`src/rtl/tx_fc_credit_gate_if.sv`:
```
// Handshake bundle between the Tx arbiter/DLL side (master) and the flow-control credit gate (slave).
// Carries the credit updates, the per-cycle request set and the registered grant result.
interface tx_fc_credit_gate_if #(
  parameter int unsigned FC_HDR_WIDTH  = 12,
  parameter int unsigned FC_DATA_WIDTH = 16,
  parameter int unsigned NUM_FC_TYPES  = 3,
  parameter int unsigned NUM_REQ       = 2
);
  localparam int unsigned TYPE_W = (NUM_FC_TYPES > 1) ? $clog2(NUM_FC_TYPES) : 1;
  localparam int unsigned RES_W  = $clog2(NUM_REQ + 1);

  logic                        fc_upd_valid;
  logic [TYPE_W-1:0]           fc_upd_type;
  logic [FC_HDR_WIDTH-1:0]     fc_upd_hdr;
  logic [FC_DATA_WIDTH-1:0]    fc_upd_data;
  logic [2*NUM_REQ-1:0]        req_cmd;
  logic [TYPE_W*NUM_REQ-1:0]   req_type;
  logic [10*NUM_REQ-1:0]       req_len;
  logic [NUM_REQ-1:0]          req_has_data;
  logic                        res_valid;
  logic [RES_W-1:0]            res_grant_cnt;

  modport master (
    output fc_upd_valid, fc_upd_type, fc_upd_hdr, fc_upd_data,
    output req_cmd, req_type, req_len, req_has_data,
    input  res_valid, res_grant_cnt
  );

  modport slave (
    input  fc_upd_valid, fc_upd_type, fc_upd_hdr, fc_upd_data,
    input  req_cmd, req_type, req_len, req_has_data,
    output res_valid, res_grant_cnt
  );
endinterface

```
`src/rtl/tx_fc_credit_gate.sv`:
```
// Transmit flow-control credit tracker and in-order gate with modulo credit arithmetic.
// Optional per-type stall counters are enabled by defining TX_FC_STALL_CNT_EN.
module tx_fc_credit_gate #(
  parameter int unsigned FC_HDR_WIDTH  = 12,
  parameter int unsigned FC_DATA_WIDTH = 16,
  parameter int unsigned NUM_FC_TYPES  = 3,
  parameter int unsigned NUM_REQ       = 2
) (
  input  logic clk,
  input  logic rst_n,
`ifdef TX_FC_STALL_CNT_EN
  input  logic                       stall_clr,
  output logic [16*NUM_FC_TYPES-1:0] stall_cnt,
`endif
  tx_fc_credit_gate_if.slave bus
);
  localparam int unsigned NT     = NUM_FC_TYPES;
  localparam int unsigned TYPE_W = (NUM_FC_TYPES > 1) ? $clog2(NUM_FC_TYPES) : 1;
  localparam int unsigned RES_W  = $clog2(NUM_REQ + 1);
  localparam logic [FC_HDR_WIDTH-1:0]  HdrHalf  = {1'b1, {(FC_HDR_WIDTH-1){1'b0}}};
  localparam logic [FC_DATA_WIDTH-1:0] DataHalf = {1'b1, {(FC_DATA_WIDTH-1){1'b0}}};
  localparam logic [1:0] CmdCheck   = 2'b01;
  localparam logic [1:0] CmdConsume = 2'b10;

  logic [FC_HDR_WIDTH-1:0]  hdr_cl_q [NT], hdr_cl_d [NT], hdr_cc_q [NT], hdr_cc_d [NT];
  logic [FC_DATA_WIDTH-1:0] data_cl_q [NT], data_cl_d [NT], data_cc_q [NT], data_cc_d [NT];
  logic [NT-1:0]            lim_vld_q, lim_vld_d, hdr_inf_q, hdr_inf_d, data_inf_q, data_inf_d;
  logic                     res_valid_q, res_valid_d;
  logic [RES_W-1:0]         grant_cnt_q, grant_cnt_d;

  logic [FC_HDR_WIDTH-1:0]  hdr_run [NT];
  logic [FC_DATA_WIDTH-1:0] data_run [NT];
  logic [FC_HDR_WIDTH-1:0]  hdr_need;
  logic [FC_DATA_WIDTH-1:0] data_need, data_req_w;
  logic [1:0]               cmd;
  logic [TYPE_W-1:0]        typ, tidx, uidx;
  logic [9:0]               len;
  logic [8:0]               data_req;
  logic                     is_op, type_ok, upd_ok, hdr_ok, data_ok, pass, eval_go;

  always_comb begin
    hdr_cl_d    = hdr_cl_q;
    hdr_cc_d    = hdr_cc_q;
    data_cl_d   = data_cl_q;
    data_cc_d   = data_cc_q;
    lim_vld_d   = lim_vld_q;
    hdr_inf_d   = hdr_inf_q;
    data_inf_d  = data_inf_q;
    hdr_run     = hdr_cc_q;
    data_run    = data_cc_q;
    grant_cnt_d = '0;
    res_valid_d = 1'b0;
    eval_go     = 1'b1;
    cmd = '0; typ = '0; tidx = '0; len = '0; data_req = '0; data_req_w = '0;
    hdr_need = '0; data_need = '0; is_op = 1'b0; type_ok = 1'b0;
    hdr_ok = 1'b0; data_ok = 1'b0; pass = 1'b0;

    // Running CC copies let later requests see credits of earlier grants in this cycle.
    for (int k = 0; k < NUM_REQ; k++) begin
      cmd     = bus.req_cmd[2*k +: 2];
      typ     = bus.req_type[TYPE_W*k +: TYPE_W];
      len     = bus.req_len[10*k +: 10];
      is_op   = (cmd == CmdCheck) || (cmd == CmdConsume);
      type_ok = 32'(typ) < NT;
      tidx    = type_ok ? typ : '0;
      if (!bus.req_has_data[k])  data_req = '0;
      else if (len == 10'd0)     data_req = 9'd256;
      else                       data_req = {1'b0, len[9:2]} + 9'(len[1:0] != 2'b00);
      data_req_w = FC_DATA_WIDTH'(data_req);
      hdr_need   = hdr_run[tidx] + FC_HDR_WIDTH'(1);
      data_need  = data_run[tidx] + data_req_w;
      hdr_ok     = hdr_inf_q[tidx] || ((hdr_cl_q[tidx] - hdr_need) <= HdrHalf);
      data_ok    = data_inf_q[tidx] || ((data_cl_q[tidx] - data_need) <= DataHalf);
      pass       = is_op && type_ok && lim_vld_q[tidx] && hdr_ok && data_ok;
      res_valid_d = res_valid_d | is_op;
      if (eval_go && pass) begin
        grant_cnt_d     = grant_cnt_d + RES_W'(1);
        hdr_run[tidx]   = hdr_need;
        data_run[tidx]  = data_need;
        if (cmd == CmdConsume) begin
          if (!hdr_inf_q[tidx])  hdr_cc_d[tidx]  = hdr_cc_d[tidx] + FC_HDR_WIDTH'(1);
          if (!data_inf_q[tidx]) data_cc_d[tidx] = data_cc_d[tidx] + data_req_w;
        end
      end else begin
        eval_go = 1'b0;
      end
    end

    // Zero on the first update means infinite; an infinite field ignores all later updates.
    upd_ok = bus.fc_upd_valid && (32'(bus.fc_upd_type) < NT);
    uidx   = upd_ok ? bus.fc_upd_type : '0;
    if (upd_ok) begin
      lim_vld_d[uidx] = 1'b1;
      if (!hdr_inf_q[uidx]) begin
        hdr_cl_d[uidx] = bus.fc_upd_hdr;
        if (!lim_vld_q[uidx] && bus.fc_upd_hdr == '0) hdr_inf_d[uidx] = 1'b1;
      end
      if (!data_inf_q[uidx]) begin
        data_cl_d[uidx] = bus.fc_upd_data;
        if (!lim_vld_q[uidx] && bus.fc_upd_data == '0) data_inf_d[uidx] = 1'b1;
      end
    end
  end

  always_ff @(posedge clk) begin
    if (!rst_n) begin
      for (int t = 0; t < NT; t++) begin
        hdr_cl_q[t]  <= '0;
        hdr_cc_q[t]  <= '0;
        data_cl_q[t] <= '0;
        data_cc_q[t] <= '0;
      end
      lim_vld_q   <= '0;
      hdr_inf_q   <= '0;
      data_inf_q  <= '0;
      res_valid_q <= 1'b0;
      grant_cnt_q <= '0;
    end else begin
      hdr_cl_q    <= hdr_cl_d;
      hdr_cc_q    <= hdr_cc_d;
      data_cl_q   <= data_cl_d;
      data_cc_q   <= data_cc_d;
      lim_vld_q   <= lim_vld_d;
      hdr_inf_q   <= hdr_inf_d;
      data_inf_q  <= data_inf_d;
      res_valid_q <= res_valid_d;
      grant_cnt_q <= grant_cnt_d;
    end
  end

  assign bus.res_valid     = res_valid_q;
  assign bus.res_grant_cnt = grant_cnt_q;

`ifdef TX_FC_STALL_CNT_EN
  logic [15:0]       stall_q [NT], stall_d [NT];
  logic [1:0]        s_cmd;
  logic [TYPE_W-1:0] s_typ;
  logic              s_found;

  // The first non-NOP request beyond the granted prefix is charged to its type.
  always_comb begin
    stall_d = stall_q;
    s_found = 1'b0;
    s_cmd   = '0;
    s_typ   = '0;
    for (int k = 0; k < NUM_REQ; k++) begin
      s_cmd = bus.req_cmd[2*k +: 2];
      s_typ = bus.req_type[TYPE_W*k +: TYPE_W];
      if (!s_found && (k >= 32'(grant_cnt_d)) &&
          ((s_cmd == CmdCheck) || (s_cmd == CmdConsume))) begin
        s_found = 1'b1;
        if ((32'(s_typ) < NT) && (stall_d[s_typ] != 16'hFFFF)) begin
          stall_d[s_typ] = stall_d[s_typ] + 16'd1;
        end
      end
    end
    if (stall_clr) begin
      for (int t = 0; t < NT; t++) stall_d[t] = '0;
    end
  end

  always_ff @(posedge clk) begin
    if (!rst_n) begin
      for (int t = 0; t < NT; t++) stall_q[t] <= '0;
    end else begin
      stall_q <= stall_d;
    end
  end

  always_comb begin
    for (int t = 0; t < NT; t++) stall_cnt[16*t +: 16] = stall_q[t];
  end
`endif
endmodule
```
`src/flat_wrapper.sv`:
```
// flat-port wrapper written by rule: the top's interface ports become plain ports
module tx_fc_credit_gate_flat 
#(
  parameter int unsigned FC_HDR_WIDTH  = 12,
  parameter int unsigned FC_DATA_WIDTH = 16,
  parameter int unsigned NUM_FC_TYPES  = 3,
  parameter int unsigned NUM_REQ       = 2
)
  (clk, rst_n, bus_fc_upd_valid, bus_fc_upd_type, bus_fc_upd_hdr, bus_fc_upd_data, bus_req_cmd, bus_req_type, bus_req_len, bus_req_has_data, bus_res_valid, bus_res_grant_cnt);
  tx_fc_credit_gate_if #(.FC_HDR_WIDTH(FC_HDR_WIDTH), .FC_DATA_WIDTH(FC_DATA_WIDTH), .NUM_FC_TYPES(NUM_FC_TYPES), .NUM_REQ(NUM_REQ)) bus_i ();
  input  logic clk;
  input  logic rst_n;
  input wire logic [$bits(bus_i.fc_upd_valid)-1:0] bus_fc_upd_valid;
  input wire logic [$bits(bus_i.fc_upd_type)-1:0] bus_fc_upd_type;
  input wire logic [$bits(bus_i.fc_upd_hdr)-1:0] bus_fc_upd_hdr;
  input wire logic [$bits(bus_i.fc_upd_data)-1:0] bus_fc_upd_data;
  input wire logic [$bits(bus_i.req_cmd)-1:0] bus_req_cmd;
  input wire logic [$bits(bus_i.req_type)-1:0] bus_req_type;
  input wire logic [$bits(bus_i.req_len)-1:0] bus_req_len;
  input wire logic [$bits(bus_i.req_has_data)-1:0] bus_req_has_data;
  output wire logic [$bits(bus_i.res_valid)-1:0] bus_res_valid;
  output wire logic [$bits(bus_i.res_grant_cnt)-1:0] bus_res_grant_cnt;
  assign bus_i.fc_upd_valid = bus_fc_upd_valid;
  assign bus_i.fc_upd_type = bus_fc_upd_type;
  assign bus_i.fc_upd_hdr = bus_fc_upd_hdr;
  assign bus_i.fc_upd_data = bus_fc_upd_data;
  assign bus_i.req_cmd = bus_req_cmd;
  assign bus_i.req_type = bus_req_type;
  assign bus_i.req_len = bus_req_len;
  assign bus_i.req_has_data = bus_req_has_data;
  assign bus_res_valid = bus_i.res_valid;
  assign bus_res_grant_cnt = bus_i.res_grant_cnt;
  tx_fc_credit_gate #(.FC_HDR_WIDTH(FC_HDR_WIDTH), .FC_DATA_WIDTH(FC_DATA_WIDTH), .NUM_FC_TYPES(NUM_FC_TYPES), .NUM_REQ(NUM_REQ)) u_core (.clk(clk), .rst_n(rst_n), .bus(bus_i));
endmodule
```
`config.mk`:
```
export PLATFORM = asap7
export DESIGN_NAME = tx_fc_credit_gate_flat
export DESIGN_NICKNAME = d
export VERILOG_FILES = /design/src/rtl/tx_fc_credit_gate_if.sv /design/src/rtl/tx_fc_credit_gate.sv /design/src/flat_wrapper.sv
export SDC_FILE = /design/constraint.sdc
export NUM_CORES = 1
export LEC_CHECK = 0
export ABC_AREA = 1
export CAP_MARGIN = 20
export CORE_ASPECT_RATIO = 0.8
export CORE_UTILIZATION = 35
export CORNER = BC
export DETAILED_ROUTE_END_ITERATION = 10
export DONT_BUFFER_PORTS = 1
export PLACE_DENSITY = 0.62
export SETUP_SLACK_MARGIN = 20.0
export SYNTH_ARGS = -nofsm -noshare
export SYNTH_HDL_FRONTEND = slang
export SYNTH_SLANG_ARGS = --single-unit
export TNS_END_PERCENT = 1
```
`constraint.sdc`:
```
# times in ps, capacitances in fF
create_clock -name clk -period 3160 [get_ports clk]
set_clock_uncertainty 5 [all_clocks]
set_input_delay 632 -clock clk [delete_from_list [all_inputs] [get_ports clk]]
set_output_delay 632 -clock clk [all_outputs]
set_load 1 [all_outputs]
```
==> results_dict.tcl <==
set metrics [dict create \
    route.m4.wl_um 808 \
    seq_area_frac_synth 0.154 \
    synthAdderAreaFrac 0.0113 \
    tritoncts.num_buffers 17 \
    layout_common_cells "NOR2x1 (453), INVx1 (405), AO21x1 (323), NAND2x1 (306), OAI21x1 (224)" \
    pwr_density_cell_nw_per_um2 978 \
    drive_above_1_share 0.166 \
    gp_congestion 0.576 \
    crit_fanout 74 \
    die_h_um 29.9 \
    peakVddDrop_mv 0.611 \
    avgSynthCellArea_um2 0.109 \
    total_power_mw 0.335 \
    path_common_cell "NOR2x1" \
    drtPass1Iterations 4 \
    fin_crit_ps 1764 \
    yosys.cell_types.count 48 \
    wl_m3_um 3950 \
    die_area_um2 1100 \
    drtIter0Drc 568 \
    layout.nets 3037 \
    rsz0062_at_grt "false" \
    endpoint_kind "register" \
    clkTransAtPathRegs_ps 14 \
    wirelength_um 8350 \
    setup_viol 0 \
    status "finished clean" \
    grt_start_max_net_pins 93 \
    cp.arrival_ps 1813 \
    synth_compound_area_frac 0.351 \
    fp-row-count 103 \
    grt_usage 0.0907 \
    initial_utilization 0.352 \
    antennaDiodeCount 0 \
    leakage_nw 225 \
    wl_m2_um 3460 \
    crit_required_ps 3209 \
    hp-class "reg -> reg" \
    portBuffers 0 \
    cpMaxStageDelayCell "NAND2x2" \
    fin_tns_setup_ps 0 \
    numClockSinks 180 \
    ys_async_sr_fraction 0 \
    cts_setup_buffers 0 \
    vias 26284 \
    fmax_mhz 567 \
    cts_tree "built" \
    root_buffer "BUFx8" \
    syn-cell-area_um2 341 \
    ant_nets 0 \
    die_w_um 36.9 \
    io_pins 66 \
    cts.path.max_buffers 2 \
    dp.cells 3197 \
    insertion_delay_ps 76 \
    cts-resized-gates 0 \
    synthCells 3113 \
    synth_comb_area_leader "compound AO/OA/AOI/OAI gates" \
    gr-total-overflow 0 \
    layout_commonest_cell "NOR2x1" \
    route.detailed.drc 0 \
    coreArea_um2 969 \
    slowest_delay_ps 71 \
    fin_util 0.353 \
    max-slew-margin-rel 0.169 \
    area_growth_pct 0.411 \
    dp_hpwl_um 5920 \
    synth_xor_area_frac 0.0477 \
    grt_pass1_wl_um 12600 \
    critPathKind "in -> reg" \
    wl_per_cell_um 2.58 \
    first_global_vias 22498 \
    ys.warnings.count 1 \
    layout.cells.non_filler 3230 \
    timing.final.crit_share 0.558 \
    slew_viol_final 0 \
    hold_viol 0 \
    tightest_slew_ps 266 \
    synthFlopType "DFFHQNx1" \
    drv_cap 0 \
    start_kind "input port" \
    holdBufCountCts 0 \
    htree_num_levels 4 \
    synth-seq-cells 180 \
    synth_nets 3191 \
    synth-simple-area-share 0.327 \
    avgViaCountPerCell 8.14 \
    highest_layer "M5" \
]
## state kept, by name (all words and copies together), names as in the netlist
| name | cells |
|---|---|
| u_core.bus.res_grant_cnt | 2 |
| u_core.bus.res_valid | 1 |
| u_core.data_cc_q | 48 |
| u_core.data_cl_q | 48 |
| u_core.data_inf_q | 3 |
| u_core.hdr_cc_q | 36 |
| u_core.hdr_cl_q | 36 |
| u_core.hdr_inf_q | 3 |
| u_core.lim_vld_q | 3 |
## path summary, 6_finish.rpt
check | start | endpoint | slack [ps] | depth (start not counted)
worst max-delay path | bus_req_type[0] | u_core.data_cc_q[31]$_SDFF_PN0_ | 1396 | 46
worst min-delay path | u_core.hdr_inf_q[2]$_SDFFE_PN0P_ | u_core.hdr_inf_q[2]$_SDFFE_PN0P_ | 41 | 2
worst max register to register | u_core.data_cc_q[2]$_SDFF_PN0_ | u_core.data_cc_q[31]$_SDFF_PN0_ | 2050 | 48
worst min register to register | u_core.hdr_inf_q[2]$_SDFFE_PN0P_ | u_core.hdr_inf_q[2]$_SDFFE_PN0P_ | 41 | 2
## per-stage QoR
step	area, um^2	setup WS [ps]	hold slack (ps)
global route	342	1420	42.2
CTS	342	1487	41.4
finish	342	1396	41.4
detailed placement	333	1419	41.0
floorplan	341	1567	39.6
global placement	333	1426	40.7
## where the power goes
part / leakage [nW] / switching (mW) / internal, mW
combinational: 188 / 0.0906 / 0.0486
clock: 7.22 / 0.0489 / 0.0553
sequential: 29.5 / 0.00165 / 0.0894
total: 225 / 0.141 / 0.193
## final cells by class
cell class	instances	area, um^2
well taps	258	7.52
clock buffers	18	5.42
repair buffers	23	2.77
inverters	417	18.5
fillers	4741	626
multi-input cells	2320	252
clock inverters	14	3.86
flip-flops and latches	180	52.5
## layer usage
| metal | up-vias | global-route usage |
|---|---|---|
| M1 | 10051 | - |
| M5 | 0 | 0.0141 |
| M2 | 14697 | 0.231 |
| M4 | 97 | 0.0193 |
| M3 | 1439 | 0.176 |
| M7 | - | 0 |
| M6 | 0 | 0 |
## critical path: cells and delay by family
family / cells / cell delay, ps
simple gates: 22 / 420
compound gates: 13 / 243
fa+ha+maj: 5 / 134
xor+xnor: 3 / 123
buf+inv: 3 / 117
## kinds of logic after synthesis
| group | after synthesis |
|---|---|
| XOR/XNOR | 101 |
| flip-flops | 180 |
| AO/OA/AOI/OAI | 1080 |
| AND/OR/NAND/NOR | 1118 |
| buffers and inverters | 613 |
| adder cells (fa/ha/maj) | 21 |
## synth_stat cells (18+ instances only)
cell | n | share of area
AOI22x1 | 26 | 0.011
BUFx6f | 19 | 0.0081
AO22x1 | 37 | 0.014
OA21x2 | 78 | 0.023
NAND3x1 | 112 | 0.053
INVx1 | 406 | 0.052
OA211x2 | 91 | 0.031
OAI21x1 | 224 | 0.077
DFFHQNx1 | 180 | 0.15
AOI21x1 | 215 | 0.074
AO221x1 | 61 | 0.026
XOR2x2 | 59 | 0.028
AND3x1 | 47 | 0.012
AO21x1 | 323 | 0.083
NAND2x2 | 18 | 0.0077
BUFx2 | 138 | 0.030
NAND2x1 | 307 | 0.079
XNOR2x2 | 38 | 0.018
AND2x2 | 82 | 0.021
NOR2x1 | 457 | 0.12
Note: power is estimated with default switching activity, not from simulation.
